**config.mk**
```make
export PLATFORM = asap7
export DESIGN_NAME = uart_rx_framed
export DESIGN_NICKNAME = d
export VERILOG_FILES = /design/src/rtl/uart_pkg.sv /design/src/rtl/uart_rx_sampler.sv /design/src/rtl/uart_rx_framed.sv
export SDC_FILE = /design/constraint.sdc
export NUM_CORES = 1
export LEC_CHECK = 0
export BUFFER_PORTS_ARGS = -buffer_cell BUFx2_ASAP7_75t_R
export CORE_ASPECT_RATIO = 0.7
export CORE_MARGIN = 1
export CORE_UTILIZATION = 59
export CORNER = BC
export CTS_CLUSTER_DIAMETER = 20
export DETAILED_ROUTE_END_ITERATION = 8
export PLACE_DENSITY_LB_ADDON = 0.15
export REMOVE_ABC_BUFFERS = 1
export SETUP_SLACK_MARGIN = 5.0
export SLEW_MARGIN = 40
export SYNTH_ARGS = -nofsm -noshare
export SYNTH_HDL_FRONTEND = slang
export SYNTH_SLANG_ARGS = --single-unit
```
**constraint.sdc**
```tcl
# times in ps, capacitances in fF
create_clock -name clk -period 216 [get_ports clk]
set_clock_uncertainty 20 [all_clocks]
set_input_delay 43.2 -clock clk [delete_from_list [all_inputs] [get_ports clk]]
set_output_delay 43.2 -clock clk [all_outputs]
set_load 2 [all_outputs]
```
**src/rtl/uart_pkg.sv**
```systemverilog
// uart_pkg: definitions shared by the UART receiver and transmitter.
//   uart_state_e : receive/transmit frame FSM states
//   PAR_NONE / PAR_EVEN / PAR_ODD : encodings for the PARITY_MODE parameter
package uart_pkg;

    typedef enum logic [2:0] {
        StIdle,
        StStart,
        StData,
        StParity,
        StStop
    } uart_state_e;

    localparam int unsigned PAR_NONE = 0;
    localparam int unsigned PAR_EVEN = 1;
    localparam int unsigned PAR_ODD  = 2;

endpackage

```
**src/rtl/uart_rx_sampler.sv**
```systemverilog
// uart_rx_sampler: 2-flop synchronizer for the serial line plus the bit-value sampler.
//   clk, rst  : system clock, asynchronous active-high reset
//   baudTick  : oversample enable (present only when UART_RX_MAJORITY_EN is defined)
//   rx        : asynchronous serial input, idle high
//   rxS       : synchronized line
//   sample    : bit value to use on the current oversample tick
// Build option UART_RX_MAJORITY_EN: sample is the 2-of-3 majority of rxS over the current
// and two previous baudTicks; otherwise sample is rxS itself.
module uart_rx_sampler (
    input  logic clk,
    input  logic rst,
`ifdef UART_RX_MAJORITY_EN
    input  logic baudTick,
`endif
    input  logic rx,
    output logic rxS,
    output logic sample
);

    logic rx_meta_q;
    logic rx_sync_q;

    // Reset to the idle level so a reset never looks like a start bit.
    always_ff @(posedge clk or posedge rst) begin
        if (rst) begin
            rx_meta_q <= 1'b1;
            rx_sync_q <= 1'b1;
        end else begin
            rx_meta_q <= rx;
            rx_sync_q <= rx_meta_q;
        end
    end

    assign rxS = rx_sync_q;

`ifdef UART_RX_MAJORITY_EN
    // Holds rxS from the two previous baudTicks; the live rxS is the third vote.
    logic [1:0] hist_q;

    always_ff @(posedge clk or posedge rst) begin
        if (rst) begin
            hist_q <= 2'b11;
        end else if (baudTick) begin
            hist_q <= {hist_q[0], rx_sync_q};
        end
    end

    assign sample = (hist_q[1] & hist_q[0]) | (hist_q[1] & rx_sync_q) | (hist_q[0] & rx_sync_q);
`else
    assign sample = rx_sync_q;
`endif

endmodule

```
**src/rtl/uart_rx_framed.sv**
```systemverilog
// uart_rx_framed: parametrised UART receive engine with framing/parity/overrun/break status
// and a held output register with read handshake.
//   clk, rst   : system clock, asynchronous active-high reset
//   baudTick   : one-cycle oversample enable (OVERSAMPLE pulses per bit)
//   rx         : serial line, idle high
//   dataRead   : consumer acknowledge, clears dataValid
//   ready      : FSM idle and armed for a new start bit
//   dataOut    : last completed frame's data, held until the next completed frame
//   dataValid  : dataOut holds an unread value
//   newByte    : one-cycle pulse on the start-confirming baudTick
//   frameErr, parityErr, breakDet, overrun : status of the frame in dataOut
// Build option UART_RX_MAJORITY_EN: 3-sample majority voting (see uart_rx_sampler).
module uart_rx_framed
    import uart_pkg::*;
#(
    parameter int unsigned DATA_WIDTH  = 8,
    parameter int unsigned OVERSAMPLE  = 16,
    parameter int unsigned PARITY_MODE = 0,
    parameter int unsigned STOP_BITS   = 1
) (
    input  logic                  clk,
    input  logic                  rst,
    input  logic                  baudTick,
    input  logic                  rx,
    input  logic                  dataRead,
    output logic                  ready,
    output logic [DATA_WIDTH-1:0] dataOut,
    output logic                  dataValid,
    output logic                  newByte,
    output logic                  frameErr,
    output logic                  parityErr,
    output logic                  breakDet,
    output logic                  overrun
);

    localparam int unsigned TickW = $clog2(OVERSAMPLE);
    localparam int unsigned BitW  = $clog2(DATA_WIDTH);

    localparam logic [TickW-1:0] TickLast = TickW'(OVERSAMPLE - 1);
    localparam logic [TickW-1:0] TickHalf = TickW'(OVERSAMPLE / 2 - 1);
    localparam logic [BitW-1:0]  BitLast  = BitW'(DATA_WIDTH - 1);
    localparam logic [BitW-1:0]  StopLast = BitW'(STOP_BITS - 1);

    logic rx_s;
    logic sample;

    uart_rx_sampler u_sampler (
        .clk      (clk),
        .rst      (rst),
`ifdef UART_RX_MAJORITY_EN
        .baudTick (baudTick),
`endif
        .rx       (rx),
        .rxS      (rx_s),
        .sample   (sample)
    );

    uart_state_e           state_q;
    logic [TickW-1:0]      tick_q;
    logic [BitW-1:0]       bit_q;
    logic [DATA_WIDTH-1:0] shift_q;
    logic                  armed_q;
    logic                  par_bit_q;
    logic                  par_err_q;
    logic                  frm_err_q;
    logic [DATA_WIDTH-1:0] data_out_q;
    logic                  data_valid_q;
    logic                  frame_err_q;
    logic                  parity_err_q;
    logic                  break_det_q;
    logic                  overrun_q;

    logic stop_fe;
    logic odd_sel;

    // Frame error including the stop sample being taken this tick.
    assign stop_fe = frm_err_q | ~sample;
    assign odd_sel = (PARITY_MODE == PAR_ODD);

    always_ff @(posedge clk or posedge rst) begin
        if (rst) begin
            state_q      <= StIdle;
            tick_q       <= '0;
            bit_q        <= '0;
            shift_q      <= '0;
            armed_q      <= 1'b1;
            par_bit_q    <= 1'b0;
            par_err_q    <= 1'b0;
            frm_err_q    <= 1'b0;
            data_out_q   <= '0;
            data_valid_q <= 1'b0;
            frame_err_q  <= 1'b0;
            parity_err_q <= 1'b0;
            break_det_q  <= 1'b0;
            overrun_q    <= 1'b0;
        end else begin
            if (dataRead && data_valid_q) begin
                data_valid_q <= 1'b0;
            end
            if (baudTick) begin
                unique case (state_q)
                    StIdle: begin
                        tick_q <= '0;
                        bit_q  <= '0;
                        if (rx_s) begin
                            armed_q <= 1'b1;
                        end else if (armed_q) begin
                            state_q <= StStart;
                        end
                    end
                    StStart: begin
                        if (tick_q == TickHalf) begin
                            tick_q    <= '0;
                            bit_q     <= '0;
                            par_bit_q <= 1'b0;
                            par_err_q <= 1'b0;
                            frm_err_q <= 1'b0;
                            // A high sample here was a glitch: drop back without touching status.
                            state_q   <= sample ? StIdle : StData;
                        end else begin
                            tick_q <= tick_q + 1'b1;
                        end
                    end
                    StData: begin
                        if (tick_q == TickLast) begin
                            tick_q  <= '0;
                            // LSB arrives first, so shift in from the top.
                            shift_q <= {sample, shift_q[DATA_WIDTH-1:1]};
                            if (bit_q == BitLast) begin
                                bit_q   <= '0;
                                state_q <= (PARITY_MODE != PAR_NONE) ? StParity : StStop;
                            end else begin
                                bit_q <= bit_q + 1'b1;
                            end
                        end else begin
                            tick_q <= tick_q + 1'b1;
                        end
                    end
                    StParity: begin
                        if (tick_q == TickLast) begin
                            tick_q    <= '0;
                            bit_q     <= '0;
                            par_bit_q <= sample;
                            par_err_q <= sample != ((^shift_q) ^ odd_sel);
                            state_q   <= StStop;
                        end else begin
                            tick_q <= tick_q + 1'b1;
                        end
                    end
                    StStop: begin
                        if (tick_q == TickLast) begin
                            tick_q    <= '0;
                            frm_err_q <= stop_fe;
                            if (bit_q == StopLast) begin
                                bit_q        <= '0;
                                state_q      <= StIdle;
                                data_out_q   <= shift_q;
                                frame_err_q  <= stop_fe;
                                parity_err_q <= par_err_q;
                                break_det_q  <= stop_fe && (shift_q == '0) &&
                                                ((PARITY_MODE == PAR_NONE) || !par_bit_q);
                                // A read in the commit cycle consumed the old value in time.
                                overrun_q    <= data_valid_q && !dataRead;
                                data_valid_q <= 1'b1;
                                // Stay disarmed until the line is seen idle again.
                                if (stop_fe) begin
                                    armed_q <= 1'b0;
                                end
                            end else begin
                                bit_q <= bit_q + 1'b1;
                            end
                        end else begin
                            tick_q <= tick_q + 1'b1;
                        end
                    end
                    default: state_q <= StIdle;
                endcase
            end
        end
    end

    assign newByte   = baudTick && (state_q == StStart) && (tick_q == TickHalf) && !sample;
    assign ready     = (state_q == StIdle) && armed_q;
    assign dataOut   = data_out_q;
    assign dataValid = data_valid_q;
    assign frameErr  = frame_err_q;
    assign parityErr = parity_err_q;
    assign breakDet  = break_det_q;
    assign overrun   = overrun_q;

endmodule

```
==> Yosys cells after proc, flatten, opt, wreduce, memory -nomap -nowiden <==
Cells that the tools add are included.
{ "classes": {"mux": 35, "n_eq_ne": 18, "n_bitwise": 2, "addsub": 2, "reduce_logical": 27} }
{ "ops": {"columns": ["operator", "n"], "rows": [
  ["two-way mux 3 bit", 14],
  ["case mux 3 bit (5 select lines)", 2],
  ["inequality test 2 bit, second input constant", 8],
  ["two-way mux 1 bit", 12],
  ["case mux 4 bit (3 select lines)", 1],
  ["AND reduction 4 bit", 3],
  ["AND reduction 6 bit", 2],
  ["AND reduction 9 bit", 1],
  ["logical NOT 8 bit", 1],
  ["two-way mux 4 bit", 2],
  ["parity 8 bit", 1],
  ["logical AND 1 bit", 7],
  ["equality test 3 x 2 -> 1 bit, second input constant", 2],
  ["equality test 3 bit, second input constant", 2],
  ["logical NOT 3 bit", 2],
  ["case mux 1 bit (2 select lines)", 3],
  ["nonzero test 2 bit", 3],
  ["nonzero test 5 bit", 1],
  ["adder 4 x 1 -> 4 bit, second input constant", 1],
  ["equality test 4 x 3 -> 1 bit, second input constant", 1],
  ["equality test 4 bit, second input constant", 1],
  ["inequality test 2 x 1 -> 1 bit, second input constant", 2],
  ["adder 3 x 1 -> 3 bit, second input constant", 1],
  ["equality test 3 x 1 -> 1 bit, second input constant", 1],
  ["other kinds (9)", 10]
]} }
{ "word_totals": {"out_inout_bits": 15, "wordCells": 99, "in_bits": 5, "register_bits": 36} }

==> Longest topological paths before layout <==
Gate-level depths: netlist (run 1).
{ "depth": {"depth_word": 6, "mapped_depth": 7, "depth_no_buf": 5} }

==> Cells and area by module <==
A second synthesis (run 1) with hierarchy kept.
{ "hier_totals": {"hier_cells": 202, "area_unflattened_um2": 30.020} }
{ "by_module_without_submodules": {"columns": ["mod", "seq_area_each_um2", "cells_per_inst", "area_each_um2", "n_inst"], "rows": [
  ["uart_rx_framed", 12.889, 195, 28.927, 1],
  ["uart_rx_sampler", 0.758, 7, 1.094, 1]
]} }

==> Worst setup path before layout (run 1) <==
No wires, ideal clock.
{ "synth_path": {"path_type": "reg2reg", "from": "reg tick_q[3]", "to": "reg break_det_q, in the netlist breakDet", "period_less_slack_ps": 206.6, "t_required_ps": 181.3, "setup_time_ps": 14.7, "path_buffers": 0, "arrival_ps": 172.0, "path_slack_ps": 9.4, "stages_incl_launch_ff": 6, "cell_sequence": "DFFASRHQNx1 OR4x2 INVx3 AND4x2 AND4x2 AO21x2"} }
{ "synth_via": {"elab_chain_cells": 2} }
{ "synth_lines": {"columns": ["element", "line", "rtl"], "rows": [
  ["start, declared", "uart_rx_framed.sv:59", "logic [TickW-1:0] tick_q;"],
  ["start signal, assigned", "uart_rx_framed.sv:121", "tick_q <= tick_q + 1'b1;"],
  ["start signal, assigned", "uart_rx_framed.sv:136", "tick_q <= tick_q + 1'b1;"],
  ["start signal, assigned", "uart_rx_framed.sv:147", "tick_q <= tick_q + 1'b1;"],
  ["equality test 4 bit", "uart_rx_framed.sv:151", "if (tick_q == TickLast) begin"],
  ["AND reduction 4 bit (no line)", null, null],
  ["end signal, assigned", "uart_rx_framed.sv:160", "break_det_q <= stop_fe && (shift_q == '0) &&"],
  ["end, declared", "uart_rx_framed.sv:70", "logic break_det_q;"]
]} }
No other way between the ends.
A chain may end at the register's enable or synchronous reset.

==> Worst setup path after layout (run 1) <==
{ "layout_path": {"from": "reg state_q[2]", "to": "out newByte"} }
{ "layout_via": {"elab_chain_cells": 4} }
{ "layout_lines": {"columns": ["element", "line", "rtl"], "rows": [
  ["start, declared", "uart_rx_framed.sv:58", "uart_state_e state_q;"],
  ["start signal, assigned", "uart_rx_framed.sv:82", "state_q <= StIdle;"],
  ["start signal, assigned", "uart_rx_framed.sv:108", "state_q <= StStart;"],
  ["start signal, assigned", "uart_rx_framed.sv:119", "state_q <= sample ? StIdle : StData;"],
  ["equality test 3 x 1 -> 1 bit", "uart_rx_framed.sv:182", "assign newByte = baudTick && (state_q == StStart) && (tick_q == TickHalf) && !sample;"],
  ["logical AND 1 bit (3 in a row)", "uart_rx_framed.sv:182", null],
  ["end, declared", "uart_rx_framed.sv:29", "output logic newByte,"]
]} }
No other way between the ends.

==> results.json, run 1 <==
{
  "synthSimpleGateAreaFrac_pct": 22.14,
  "hpwl_um": 410.1,
  "rsz0062_at_grt": "true",
  "root_buffer": "BUFx2",
  "layout.filler_cells": 220,
  "fin_ws_ps": -15.41,
  "synth_xor_area_share_pct": 5.424,
  "synthAdderAreaFrac_pct": 0,
  "insertion_delay_ps": 39,
  "clk_pin_slew_ps": 25,
  "cap_viol_max_count": 0,
  "status": "complete, but fails checks",
  "hold_slack_ps": 4.967,
  "placed_area_sq_um": 34.88,
  "fin_nets": 305,
  "grt_max_degree": 13,
  "ys_ff_latch": 36,
  "slew_headroom_pct": 74.16,
  "overflow": 0,
  "clock-sinks": 36,
  "final-setup-viol-count": 7,
  "vias": 2193,
  "period_needed_ps": 231.4,
  "grt_pass1_vias": 1933,
  "rows": 21,
  "final_cell_count_no_fill": 343,
  "placed_cells": 313,
  "cts_buffer_depth": 2,
  "synth_warnings": 1,
  "cts-buffers-inserted": 5,
  "fin_util_pct": 81.17,
  "drive_gt1_share_pct": 44.85,
  "die_w_um": 10.46,
  "syn_avg_cell_area_sq_um": 0.1464,
  "die_y_um": 7.923,
  "pin_count": 20,
  "drtPass1Iterations": 4,
  "fmax_mhz": 4321,
  "crit_type": "reg2out",
  "totalWireLength_um": 577,
  "h-tree-depth": 2,
  "synth_comb_area_leader": "simple AND/OR/NAND/NOR gates",
  "area_delta_synth_final_pct": 31.12,
  "ff2ff_setup_slack_ps": -5,
  "routabilityCongestion": 0.5539,
  "wl_per_cell_um": 1.682,
  "period_share_pct": 107.1,
  "viasPerCell": 6.394,
  "io_buffers": 19,
  "n_antenna_cell": 0,
  "p_leak_nw": 23.66,
  "yosysUniqueCellTypes": 33,
  "cp_num_buf_inv": 1,
  "multiInputGateArea_sq_um": 14.38,
  "cp_data_required_time_ps": 153,
  "start_util_pct": 61.90,
  "dieArea_sq_um": 82.88,
  "drtIter0Drc": 29,
  "arrival_ps": 168,
  "drv_slew": 0,
  "critPathMaxStageDelay_ps": 57,
  "worst_slew_pin_slew_ps": 82.68,
  "fin_area_sq_um": 38.77,
  "worstPathCellList": "AND2x2 -> AND2x4 -> AND5x2 -> BUFx3",
  "seq_area_sq_um": 13.65,
  "drc": 0,
  "cp_slowest_cell": "DFFASRHQNx1",
  "max-vdd-ir-drop_v": 0.01121,
  "cts_tree": "done",
  "worstPathMaxFanout": 4,
  "grt_util_all_layers_pct": 8.777,
  "design.core.area_sq_um": 47.76,
  "ant_nets": 0,
  "cp_top_family": "simple AND/OR/NAND/NOR gates",
  "synth_compound_area_share_pct": 18.69,
  "ys_seq_area_share_pct": 46.15,
  "synth_area_sq_um": 29.57,
  "hold_path.class": "in2reg",
  "grt_first_pass_wirelength_um": 922,
  "critPathCaptureType": "primary output",
  "violations": "negative setup slack",
  "timing.final.hold_violations": 0,
  "postSynthCellCount": 202,
  "mostFrequentLayoutCells": "36 x DFFASRHQNx1, 36 x TIEHIx1, 34 x BUFx3, 28 x BUFx2, 26 x INVx1",
  "power_density_nw_per_um2": 25390,
  "cp-start-kind": "flop"
}
where the power goes:
part | total [W] | switching, W | internal (W)
logic | 0.000524 | 0.000250 | 0.000274
registers | 0.000315 | 0.0000391 | 0.000276
clock network | 0.000145 | 0.0000845 | 0.0000608
total | 0.000984 | 0.000374 | 0.000610
per-layer routing:
layer / global-route usage, % / wire (um) / up-vias
M1: - / - / 835
M2: 22.60 / 224 / 1165
M3: 15.65 / 262 / 179
M4: 3.597 / 82 / 14
M5: 1.297 / 8 / 0
M6: 0 / 0 / 0
M7: 0 / 0 / -
final timing paths:
| path | from | endpoint | cells past startpoint |
|---|---|---|---|
| setup / recovery | state_q[2] | newByte | 4 |
| hold / removal | rx | u_sampler.rx_meta_q | 3 |
| setup reg to reg | state_q[2] | breakDet | 7 |
| hold reg to reg | u_sampler.rx_meta_q | u_sampler.rxS | 1 |
| max in group asynchronous | rst | overrun | 4 |
| min in group asynchronous | rst | shift_q[3] | 3 |
cells by family after synthesis:
family / after synthesis
xor+xnor: 10
compound gates: 48
other cells: 1
simple gates: 70
flops: 36
buf+inv: 37
sequential cells by signal, indices dropped and copies added, names as in the netlist:
signal and flops:
tick_q 4, shift_q 8, armed_q 1, bit_q 3
u_sampler.rxS 1, overrun 1, frm_err_q 1, state_q 3
frameErr 1, dataOut 8, dataValid 1, breakDet 1
u_sampler.rx_meta_q 1, par_err_q 1, parityErr 1
area by class of cell:
class / count / area share [%]
multi-input combinational: 128 / 37.08
sequential: 36 / 35.20
timing repair buffer: 64 / 15.27
tie: 36 / 4.062
inverter: 29 / 3.422
tap: 42 / 3.159
clock buffer: 7 / 1.580
clock inverter: 1 / 0.2256
what timing repair did:
action / CTS / global route
setup buffers: 9 / 7
setup endpoints to repair: 23 / 19
hold endpoints to repair: 8 / 1
hold buffers: 4 / 1
gates cloned: 1 / 0
pin swaps: 4 / 9
resized for setup: 14 / 14
stage by stage:
step	power [W]	setup WS, ps	TNS (ps)
floorplan	0.0006295	-26.27	-68.05
global placement	0.0007409	4.768	0
detailed placement	0.0007413	3.156	0
CTS	0.0009395	-15.41	-68.79
global route	0.001015	-19.69	-65.82
finish	0.0009843	-15.41	-35.59
worst register-to-register path, stage delays in order, from the launching register on:
cell         delay, ps
DFFASRHQNx1         57
BUFx6f              21
BUFx12f             14
INVx2                6
AND2x2              16
AND4x2              34
AND4x2              29
AO21x2              13
Yosys cell counts, drive strengths merged:
library cell	count	area, sq um
DFFASRHQN	36	13.65
INV	29	1.298
NAND2	19	1.662
AND2	15	1.312
OA21	14	1.429
AND4	12	1.268
AO21	11	0.9769
AND3	9	0.7873
AOI21	8	0.9331
BUF	8	0.9040
XNOR2	8	1.283
OAI21	7	0.8165
OR3	6	0.5249
OR4	3	0.3353
AO31	2	0.4666
NOR2	2	0.1750
OA22	2	0.2916
XOR2	2	0.3208
AND5	1	0.1166
AO211	1	0.2333
AO32	1	0.1166
NOR3	1	0.1604
OA211	1	0.1166
OAI22	1	0.1458
OR2	1	0.08748
OR5	1	0.1166
TIEHI	1	0.04374
No activity file was read; power rests on OpenSTA's default activity.
==> inputs of run 2 (changes only) <==
Settings changed: CELL_PAD_IN_SITES_DETAIL_PLACEMENT set to 0, CELL_PAD_IN_SITES_GLOBAL_PLACEMENT set to 1, CORE_UTILIZATION 59 to 48, HOLD_SLACK_MARGIN set to 2.0, SLEW_MARGIN 40 to 20.
==> results.json, run 2 (same netlist as run 1, synthesis figures left out) <==
{
  "dieArea_sq_um": 97.48,
  "cp-start-kind": "flop",
  "drtPass1Iterations": 4,
  "power_w": 0.0009473,
  "layout.filler_cells": 367,
  "grt_max_degree": 12,
  "wl_m4_um": 56,
  "routabilityCongestion": 0.5557,
  "timing.final.hold_violations": 0,
  "fin_area_sq_um": 38.39,
  "p_leak_nw": 22.71,
  "die_w_um": 11.38,
  "rsz0062_at_grt": "true",
  "power_density_nw_per_um2": 24680,
  "drive_gt1_share_pct": 44.08,
  "top_layer_used": "M5",
  "h-tree-depth": 2,
  "place_ws_ps": 4.805,
  "pin_count": 20,
  "cts_buffer_depth": 2,
  "drv_slew": 0,
  "clk_pin_slew_ps": 22,
  "worstPathCellList": "AND2x2 -> AND2x2 -> AND5x1 -> BUFx3",
  "period_needed_ps": 227.9,
  "max-vdd-ir-drop_v": 0.005650,
  "final-setup-viol-count": 9,
  "arrival_ps": 165,
  "drtIter0Drc": 73,
  "area_delta_synth_final_pct": 29.83,
  "cp.depth": 4,
  "cp_num_buf_inv": 1,
  "fin_ws_ps": -11.91,
  "n_antenna_cell": 0,
  "drc": 0,
  "grt_util_all_layers_pct": 7.200,
  "crit_path_start": "state_q[1]",
  "fin_nets": 308,
  "crit_top_cell": "AND2x2",
  "viasPerCell": 6.159,
  "violations": "negative setup slack",
  "cap_viol_max_count": 0,
  "r2r_start": "state_q[1]",
  "vias": 2168,
  "min_from": "rx",
  "cp_top_family": "simple AND/OR/NAND/NOR gates",
  "die_y_um": 8.566,
  "ff2ff_setup_slack_ps": -5,
  "start_util_pct": 48.84,
  "cp_slowest_cell": "DFFASRHQNx1",
  "period_share_pct": 105.5,
  "mostFrequentLayoutCells": "36 x DFFASRHQNx1, 36 x TIEHIx1, 36 x BUFx3, 30 x BUFx2, 26 x INVx1",
  "hold_path.class": "in2reg",
  "critPathMaxStageDelay_ps": 47,
  "grt_pass1_vias": 1932,
  "totalWireLength_um": 551,
  "worstPathMaxFanout": 4,
  "fmax_mhz": 4388,
  "critPathCaptureType": "primary output",
  "r2r-end": "breakDet",
  "insertion_delay_ps": 38,
  "rows": 24,
  "worst_slew_pin_slew_ps": 78.65,
  "design.core.area_sq_um": 60.54,
  "placed_area_sq_um": 35.20,
  "route.m3.wl_um": 238,
  "io_buffers": 19,
  "wl_per_cell_um": 1.565,
  "root_buffer": "BUFx2",
  "crit_type": "reg2out",
  "cts_tree": "done",
  "slew_headroom_pct": 75.42,
  "hpwl_um": 406.5,
  "cp_data_required_time_ps": 153,
  "cp-endpoint": "newByte",
  "overflow": 0,
  "clock-sinks": 36,
  "status": "complete, but fails checks",
  "ant_nets": 0,
  "cts-buffers-inserted": 5,
  "reg2reg_depth": 7,
  "drt-m2-wl_um": 245,
  "grt_first_pass_wirelength_um": 900
}
## run 2: cell count changes in the layout (fill, tap and decap cells not counted)
cell     before  now
AND5x1        0    1
BUFx12f       2    0
AND3x4        1    0
BUFx2        28   30
AND2x2       13   15
NAND2x2       2    0
NAND2x1      17   19
INVx4         1    0
AND2x4        2    0
AND3x1        6    7
BUFx6f        4    5
BUFx3        34   36
BUFx4f        2    3
AND5x2        1    0
## run 2: what timing repair did
item                                    in CTS  in global routing
endpoints found under the setup margin      17                 30
gates cloned                                 1                  0
hold buffers                                 5                  0
gates resized for setup                      7                  8
endpoints found under the hold margin        7                  0
setup buffers                               12                  6
pin swaps                                    6                  3
## run 2: per-stage QoR
stage                     setup TNS (ps)  instances  hold WS (ps)  utilization [%]
after global routing              -76.36        352         2.696            63.42
final                             -35.69        352         5.476            63.42
after global placement                 0        320         10.98            58.14
after CTS                         -19.97        346         4.690            62.11
after detailed placement               0        320         11.87            58.14
after floorplan                   -68.05        229         10.83                -
## run 2: layout make-up
cell class                      count  area [sq um]  share of cell area, %
Clock buffer                        8        0.6853                  1.785
Inverter                           29         1.327                  3.456
Multi-Input combinational cell    128         13.85                  36.08
Sequential cell                    36         13.65                  35.55
Tap cell                           48         1.400                  3.646
Tie cell                           36         1.575                  4.102
Timing Repair Buffer               67         5.905                  15.38
## run 2: how the worst min path moves through the flow
stage | slack, ps | depth (start not counted) | to
after floorplan | 11 | 1 | u_sampler.rxS
after global placement | 11 | 1 | u_sampler.rxS
after detailed placement | 12 | 1 | u_sampler.rxS
after CTS | 5 | 3 | u_sampler.rx_meta_q
after global routing | 3 | 3 | u_sampler.rx_meta_q
final | 5 | 3 | u_sampler.rx_meta_q
## run 2: per-layer routing
| layer | track usage [%] | up-vias |
|---|---|---|
| M1 | - | 841 |
| M2 | 19.69 | 1189 |
| M3 | 11.75 | 120 |
| M4 | 2.590 | 18 |
| M5 | 1.740 | 0 |
| M6 | 0 | 0 |
| M7 | 0 | - |
## run 2: tightest hold or removal path, delay by kind of cell
family | cells | cell delay, ps
buf+inv | 3 | 34
## run 2: where the power goes
group / internal, W / switching (W)
combinational: 0.000257 / 0.000237
clock: 0.0000636 / 0.0000796
sequential: 0.000276 / 0.0000340
==> inputs of run 3 (changes only) <==
Clock period 216 ps to 219 ps, I/O delays scaled along.
==> results.json, run 3 (same netlist as run 1, synthesis figures left out) <==
{
  "fin_util_pct": 65.00,
  "final-setup-viol-count": 2,
  "cts_tree": "done",
  "final_common_cell": "BUFx3",
  "ant_nets": 0,
  "route.m3.wl_um": 255,
  "cap_viol_max_count": 0,
  "hpwl_um": 407,
  "worstPathMaxFanout": 2,
  "fin_ws_ps": -8.433,
  "totalWireLength_um": 567,
  "hold_slack_ps": 5.672,
  "drv_slew": 0,
  "drtIter0Drc": 77,
  "die_y_um": 8.566,
  "routabilityCongestion": 0.5577,
  "grt_first_pass_wirelength_um": 913,
  "rows": 24,
  "seq_area_sq_um": 13.65,
  "placed_area_sq_um": 35.14,
  "rsz0062_at_grt": "true",
  "vias": 2175,
  "start_util_pct": 48.84,
  "cp-start-kind": "flop",
  "drc": 0,
  "h-tree-depth": 2,
  "status": "complete, but fails checks",
  "viasPerCell": 6.127,
  "reg2reg_depth": 6,
  "fin_area_sq_um": 39.35,
  "layout.filler_cells": 336,
  "drtPass1Iterations": 3,
  "r2r-end": "breakDet",
  "clk_pin_slew_ps": 25,
  "dieArea_sq_um": 97.48,
  "r2r_start": "tick_q[0]",
  "arrival_ps": 164,
  "crit_type": "reg2out",
  "n_antenna_cell": 0,
  "power_density_nw_per_um2": 25140,
  "drive_gt1_share_pct": 44.95,
  "grt_max_degree": 16,
  "insertion_delay_ps": 38,
  "cp_data_required_time_ps": 155,
  "violations": "negative setup slack",
  "wl_m4_um": 64,
  "overflow": 0,
  "timing.final.hold_violations": 0,
  "fmax_mhz": 4397,
  "wl_per_cell_um": 1.597,
  "multiInputGateArea_sq_um": 14.24,
  "pin_count": 20,
  "cts-buffers-inserted": 5,
  "period_needed_ps": 227.4,
  "design.core.area_sq_um": 60.54,
  "hold_path.class": "in2reg",
  "clock-sinks": 36,
  "cp-endpoint": "newByte",
  "grt_pass1_vias": 1923,
  "p_leak_nw": 24.13,
  "max-vdd-ir-drop_v": 0.006222,
  "drt-m2-wl_um": 237,
  "cts_buffer_depth": 2,
  "place_ws_ps": 8.198,
  "crit_path_start": "tick_q[2]",
  "area_delta_synth_final_pct": 33.09,
  "die_w_um": 11.38,
  "io_buffers": 19,
  "ff2ff_setup_slack_ps": -5,
  "grt_util_all_layers_pct": 7.387,
  "root_buffer": "BUFx2",
  "period_share_pct": 103.9,
  "mostFrequentLayoutCells": "37 x BUFx3, 36 x DFFASRHQNx1, 36 x TIEHIx1, 27 x INVx1, 27 x BUFx2",
  "fin_nets": 311,
  "worst_slew_pin_slew_ps": 87.79,
  "slew_headroom_pct": 72.56,
  "critPathCaptureType": "primary output"
}
run 3: changes by cell type in the layout (fill, tap and decap cells not counted), sizes merged:
cell / before / now
BUF: 75 / 77
INV: 29 / 30
run 3: worst max-delay path, cell delays in order (launching register included):
cell and delay [ps]:
DFFASRHQNx1 49, NOR3x1 16, BUFx3 17, AND5x2 28, BUFx3 14
run 3: layer usage:
metal / vias to the layer above / track usage, % / share of wire [%]
M1: 848 / - / -
M2: 1182 / 19.47 / 42
M3: 132 / 12.73 / 45
M4: 13 / 2.590 / 11
M5: 0 / 1.740 / 1.8
M6: 0 / 0 / 0
M7: - / 0 / 0
run 3: layout make-up:
cell class	instances	share of cell area, %
clock buffer	7	1.815
tie	36	4.001
clock inverter	1	0.1853
sequential	36	34.68
multi-input combinational	128	36.20
timing repair buffer	70	16.23
tap	48	3.557
inverter	29	3.335
run 3: how the worst min path moves through the flow:
stage,startpoint,endpoint,slack (ps),depth (start not counted)
floorplan,u_sampler.rx_meta_q,u_sampler.rxS,11,1
global placement,u_sampler.rx_meta_q,u_sampler.rxS,11,1
detailed placement,u_sampler.rx_meta_q,u_sampler.rxS,11,1
CTS,rx,u_sampler.rx_meta_q,5,3
global route,rx,u_sampler.rx_meta_q,3,3
finish,rx,u_sampler.rx_meta_q,6,3
run 3: metrics by stage:
| stage | power [W] | TNS, ps | instances |
|---|---|---|---|
| 2_1_floorplan | 0.0006209 | -35.05 | 229 |
| 3_3_place_gp | 0.0007275 | 0 | 320 |
| 3_5_place_dp | 0.0007273 | 0 | 320 |
| 4_1_cts | 0.0009489 | -9.673 | 346 |
| 5_1_grt | 0.001022 | -31.78 | 355 |
| 6_report | 0.0009892 | -13.14 | 355 |
run 3: what timing repair did:
action                                 CTS  global route
hold buffers                             5             0
pin swaps                               10            18
gates resized for setup                 10            19
cloned                                   0             2
setup buffers                           13             7
setup endpoints to repair                2            25
endpoints found under the hold margin    6             0
run 3: power breakdown:
part	leakage [nW]	internal [W]	switching [W]
combinational	19.5	0.000286	0.000241
clock	0.571	0.0000741	0.0000814
sequential	4.06	0.000272	0.0000348
